File: src/rtl/riscv_tag_check_ctrl.sv
// DIFT tag-check sequencer: owns the TCR, flags tag-policy violations, raises a held trap request and counts violations.
// Optional build macro TAG_CHECK_EXEC_PC_EN adds pc_tag_i and the execute-PC cause bit.
module riscv_tag_check_ctrl #(
    parameter int unsigned CNT_WIDTH = 16,
    parameter logic [31:0] TCR_RST   = 32'h0000_0000
) (
    input  logic                 clk,
    input  logic                 rst_n,
    input  logic                 ex_valid_i,
    input  logic [31:0]          ex_pc_i,
    input  logic [31:0]          ex_instr_i,
    input  logic                 chk_s1_i,
    input  logic                 chk_s2_i,
    input  logic                 chk_d_i,
    input  logic                 tag_s1_i,
    input  logic                 tag_s2_i,
    input  logic                 tag_d_i,
`ifdef TAG_CHECK_EXEC_PC_EN
    input  logic                 pc_tag_i,
`endif
    input  logic                 tcr_wr_i,
    input  logic [31:0]          tcr_wdata_i,
    output logic [31:0]          tcr_o,
    output logic                 kill_wb_o,
    output logic                 halt_ex_o,
    output logic                 trap_req_o,
    input  logic                 trap_ack_i,
    output logic [3:0]           trap_cause_o,
    output logic [31:0]          fault_pc_o,
    output logic [31:0]          fault_instr_o,
    input  logic                 clr_cnt_i,
    output logic [CNT_WIDTH-1:0] viol_cnt_o
);

    typedef enum logic [1:0] {
        ST_IDLE  = 2'd0,
        ST_REQ   = 2'd1,
        ST_DRAIN = 2'd2
    } state_t;

    state_t                 state_r, state_next_s;
    logic [3:0]             cause_s, cause_r;
    logic                   viol_s;
    logic [31:0]            tcr_r, tcr_next_s;
    logic                   pend_valid_r, pend_valid_next_s;
    logic [31:0]            pend_data_r, pend_data_next_s;
    logic [31:0]            fault_pc_r, fault_instr_r;
    logic [CNT_WIDTH-1:0]   cnt_r, cnt_next_s;

    // Per-operand policy violation bits
    always_comb begin
        cause_s    = 4'b0000;
        cause_s[0] = chk_s1_i & tag_s1_i;
        cause_s[1] = chk_s2_i & tag_s2_i;
        cause_s[2] = chk_d_i & tag_d_i;
`ifdef TAG_CHECK_EXEC_PC_EN
        cause_s[3] = ex_valid_i & tcr_r[riscv_defines::EXECUTE_PC] & pc_tag_i;
`else
        cause_s[3] = 1'b0;
`endif
    end

    assign viol_s       = ex_valid_i & (state_r == ST_IDLE) & (|cause_s);
    assign kill_wb_o    = viol_s;
    assign halt_ex_o    = (state_r != ST_IDLE);
    assign trap_req_o   = (state_r == ST_REQ);
    assign tcr_o        = tcr_r;
    assign trap_cause_o = cause_r;
    assign fault_pc_o   = fault_pc_r;
    assign fault_instr_o = fault_instr_r;
    assign viol_cnt_o   = cnt_r;

    // Trap sequencing next state
    always_comb begin
        state_next_s = state_r;
        case (state_r)
            ST_IDLE:  if (viol_s) state_next_s = ST_REQ; else state_next_s = ST_IDLE;
            ST_REQ:   if (trap_ack_i) state_next_s = ST_DRAIN; else state_next_s = ST_REQ;
            ST_DRAIN: state_next_s = ST_IDLE;
            default:  state_next_s = ST_IDLE;
        endcase
    end

    // TCR update: immediate when idle and clean, otherwise parked until the drain cycle ends
    always_comb begin
        tcr_next_s        = tcr_r;
        pend_valid_next_s = pend_valid_r;
        pend_data_next_s  = pend_data_r;
        case (state_r)
            ST_IDLE: begin
                if (tcr_wr_i && !viol_s) begin
                    tcr_next_s = tcr_wdata_i;
                end else if (tcr_wr_i) begin
                    pend_valid_next_s = 1'b1;
                    pend_data_next_s  = tcr_wdata_i;
                end else begin
                    tcr_next_s = tcr_r;
                end
            end
            ST_REQ: begin
                if (tcr_wr_i) begin
                    pend_valid_next_s = 1'b1;
                    pend_data_next_s  = tcr_wdata_i;
                end else begin
                    pend_valid_next_s = pend_valid_r;
                end
            end
            ST_DRAIN: begin
                pend_valid_next_s = 1'b0;
                if (tcr_wr_i) begin
                    tcr_next_s = tcr_wdata_i;
                end else if (pend_valid_r) begin
                    tcr_next_s = pend_data_r;
                end else begin
                    tcr_next_s = tcr_r;
                end
            end
            default: begin
                pend_valid_next_s = 1'b0;
            end
        endcase
    end

    // Saturating violation counter; a clear coinciding with a violation counts that violation
    always_comb begin
        cnt_next_s = cnt_r;
        if (clr_cnt_i && viol_s) begin
            cnt_next_s = {{(CNT_WIDTH-1){1'b0}}, 1'b1};
        end else if (clr_cnt_i) begin
            cnt_next_s = {CNT_WIDTH{1'b0}};
        end else if (viol_s && !(&cnt_r)) begin
            cnt_next_s = cnt_r + {{(CNT_WIDTH-1){1'b0}}, 1'b1};
        end else begin
            cnt_next_s = cnt_r;
        end
    end

    // State, TCR, counter and fault-context registers
    always_ff @(posedge clk) begin
        if (!rst_n) begin
            state_r       <= ST_IDLE;
            tcr_r         <= TCR_RST;
            pend_valid_r  <= 1'b0;
            pend_data_r   <= 32'h0000_0000;
            cause_r       <= 4'b0000;
            fault_pc_r    <= 32'h0000_0000;
            fault_instr_r <= 32'h0000_0000;
            cnt_r         <= {CNT_WIDTH{1'b0}};
        end else begin
            state_r      <= state_next_s;
            tcr_r        <= tcr_next_s;
            pend_valid_r <= pend_valid_next_s;
            pend_data_r  <= pend_data_next_s;
            cnt_r        <= cnt_next_s;
            if (viol_s) begin
                cause_r       <= cause_s;
                fault_pc_r    <= ex_pc_i;
                fault_instr_r <= ex_instr_i;
            end else begin
                cause_r       <= cause_r;
                fault_pc_r    <= fault_pc_r;
                fault_instr_r <= fault_instr_r;
            end
        end
    end

endmodule

File: config.mk
export PLATFORM = asap7
export DESIGN_NAME = riscv_tag_check_ctrl
export DESIGN_NICKNAME = d
export VERILOG_FILES = /design/src/rtl/riscv_tag_check_ctrl.sv
export SDC_FILE = /design/constraint.sdc
export NUM_CORES = 1
export LEC_CHECK = 0
export BUFFER_PORTS_ARGS = -buffer_cell BUFx2_ASAP7_75t_R
export CORE_MARGIN = 2
export CORE_UTILIZATION = 35
export CORNER = BC
export CTS_CLUSTER_SIZE = 20
export DETAILED_ROUTE_END_ITERATION = 8
export GPL_TIMING_DRIVEN = 0
export PLACE_DENSITY = 0.58
export SYNTH_ARGS = -nofsm -noshare
export SYNTH_HDL_FRONTEND = slang
export SYNTH_SLANG_ARGS = --single-unit
File: constraint.sdc
# times in ps, capacitances in fF
create_clock -name clk -period 270 [get_ports clk]
set_input_delay 27 -clock clk [delete_from_list [all_inputs] [get_ports clk]]
set_output_delay 27 -clock clk [all_outputs]
set_load 1 [all_outputs]
==> metrics <==
status finished clean; # DRC 0; post-synthesis simple-gate area fraction 13.7%; DP Cell Count 1079; CTS Buf Count 17; Worst Hold Depth 4; M3 routed WL 1.26 mm; Clock Path Buffers 2; RR Startpoint state_r[1]; M2 WL 1.06 mm; post-synthesis compound-gate area fraction 28.3%; Synth area leader DFFHQNx1; flop-to-flop setup slack 48 ps; post-synthesis instance total 735; Rel. slew slack 83.1%; Synth Flop Type DFFHQNx1; H-tree depth 4; Hold Startpoint ex_pc_i[0]; dpl ws 46.1 ps; vias in the first global route 8058; # diodes 0; power density over the cells 17500 nW/µm²; Layout Cells excl Fill 1314; Worst-path clk slew 15 ps; largest net degree at the start of global routing 17; Buffers on Ports 224; share of cells above drive strength 1 57.1%; post-CTS setup buffers 0; worst hold path class primary input to flip-flop; die height 20.4 µm; Hold-fix buffers, CTS 203; fin crit period 223 ps; Die X 20.4 µm; WL M4 238 µm; Worst EP required 243 ps; CTS tree built; post-DR wirelength/cell 2.11 µm; Die ar. 418 µm²; DR vias/cell 6.32; Leak 81.1 nW; worst path arrival time 196 ps; Critical Setup Path Class flip-flop to output port; Ys Warns 1; setup TNS 0 ps; drt first pass iters 5; average cell area after synthesis 0.129 µm²; skew final 4.06 ps; fmax 4.49 GHz; first-pass GRT wire length 4.24 mm; Max Cap Viol 0; main combinational cell family by area after synthesis compound AO/OA/AOI/OAI gates; Tcrit/Tclk final 82.5%; routed wire length 2.77 mm; CTS sink count 150; # setup viols final 0; Layout Nets 1289; Root Buffer BUFx4; Post-synth top cells DFFHQNx1 (150), OA211x2 (138), INVx1 (122); Synth Cell Area 94.7 µm²; P&R area growth vs syn 43.6%; fin worst setup slack 47.3 ps; gr usage total 7.91%; antenna-violating nets left 0; final hold vios 0; RSZ-0062 raised after global routing no; Async SR Flop Fraction 0%; Synth cell types 30; startpoint types flip-flop; main area contributors after synthesis DFFHQNx1 (46%), OA211x2 (17%), AO21x1 (9.1%), NAND2x1 (6.2%), INVx1 (5.6%); routability congestion estimate 0.554; area share of the largest cell type after synthesis 46.2%; DRT iter0 DRCs 202; syn nets 843; worst vdd ir 0.00600 V; R2R depth 9; I/O pin cnt 227; routed vias 8305; reg-to-reg endpoint tcr_o[4]; initial core utilization 35.7%; crit-path max FO 9; Worst Hold End fault_pc_o[0]; core area 265 µm²; GRT overflow 0; Max Slew Vio Count 0; hpwl dp 2.03 mm; register area share after synthesis 46.2%; most numerous cell in the Yosys netlist DFFHQNx1; latest clock arrival within the worst-skew pair 63 ps; post-CTS sizing 0; CP endpoint kind output port; Slew @ Worst Pin 54.1 ps; synthesized flop and latch total 150; Core Rows 60; post-synthesis adder-cell area fraction 0%; xor/xnor share of the synthesized area 0.508%
[kinds of logic (layout without fill, tap and decap cells)]
group / after synthesis / count (layout)
AOI/OAI and AO/OA: 254 / 254
xor gates and xnor gates: 3 / 3
buffers and inverters: 184 / 643
DFF: 150 / 150
other: 1 / 1
and+or+nand+nor: 143 / 143
[registers in the layout, summed over array words and instances (netlist names)]
signal	count
fault_instr_o	32
fault_pc_o	32
pend_data_r	32
tcr_o	32
viol_cnt_o	16
trap_cause_o	3
state_r	2
pend_valid_r	1
[worst max-delay path by stage]
stage                                to     startpoint  cells past startpoint
after detailed placement       tcr_o[2]       tag_s1_i                      9
after floorplan           viol_cnt_o[9]  viol_cnt_o[0]                      6
after global placement         tcr_o[2]       tag_s1_i                      9
after CTS                     kill_wb_o     state_r[1]                      5
after global routing          kill_wb_o     state_r[1]                      5
final                         kill_wb_o     state_r[1]                      5
[metrics by stage]
| step | cell area, µm² | hold slack (ps) | utilization (%) | total power [mW] |
|---|---|---|---|---|
| 2_1_floorplan | 94.7 | 27.0 | - | 1.29 |
| 3_3_place_gp | 114 | 39.7 | 43.2 | 1.43 |
| 3_5_place_dp | 114 | 39.2 | 43.2 | 1.43 |
| 5_1_grt | 136 | 3.04 | 51.3 | 2.44 |
| 4_1_cts | 136 | 3.70 | 51.3 | 2.38 |
| 6_report | 136 | 6.61 | 51.3 | 2.37 |
[placed cells by master (no fill, tap or decap)]
master        netlist  layout
BUFx10              0      16
NOR3x1              2       2
AO21x1             98      98
OR2x2               4       4
AND2x2              9       9
AND3x4              1       1
AO222x2             1       1
BUFx4               0       1
INVx3               0       1
BUFx3               3       3
OA21x2              4       4
CKINVDCx5p33        0       2
AO221x1             1       1
BUFx4f              1       1
OAI21x1             6       6
NOR2x1             36      36
TIELOx1             1       1
CKINVDCx6p67        0       2
OR4x1               5       5
INVx6               0       2
NAND2x2             1       1
BUFx12f             3       3
NAND2x1            67      67
OR5x1               2       2
AO22x1              1       1
BUFx2              53     481
OA211x2           138     138
BUFx24              0       2
OR3x1              11      11
XNOR2x2             3       3
AO32x1              3       3
AND3x1              5       5
DFFHQNx1          150     150
BUFx6f              1       1
INVx1             122     122
BUFx12              0       1
AOI21x1             2       2
INVx5               1       5
[cell type report]
class	instances	area (µm²)
Buffer	61	5.18
Inverter	123	5.44
Sequential cell	150	43.7
Clock inverter	11	2.06
Fill cell	1440	129
Tie cell	1	0.0437
Multi-Input combinational cell	400	40.3
Tap cell	120	3.50
Clock buffer	21	4.55
Timing Repair Buffer	427	31.1
[layer usage]
metal	vias to the layer above	part of all wire [%]	track usage, %
M1	3361	-	-
M2	4290	38	16.7
M3	491	45	15.6
M4	163	8.6	2.78
M5	0	7.8	3.69
M6	0	0	0
M7	-	0	0
[report_power, final]
group	total, mW	internal, mW	switching (mW)
Combinational	0.493	0.283	0.211
Clock	0.906	0.512	0.394
Sequential	0.973	0.936	0.0369
[worst max-delay path: stages, from the launching register on]
cell and delay [ps]:
DFFHQNx1 36, BUFx4f 19, AND3x4 24, NAND2x2 23, INVx5 12, BUFx2 17
Note: power is estimated with default switching activity, not from simulation.
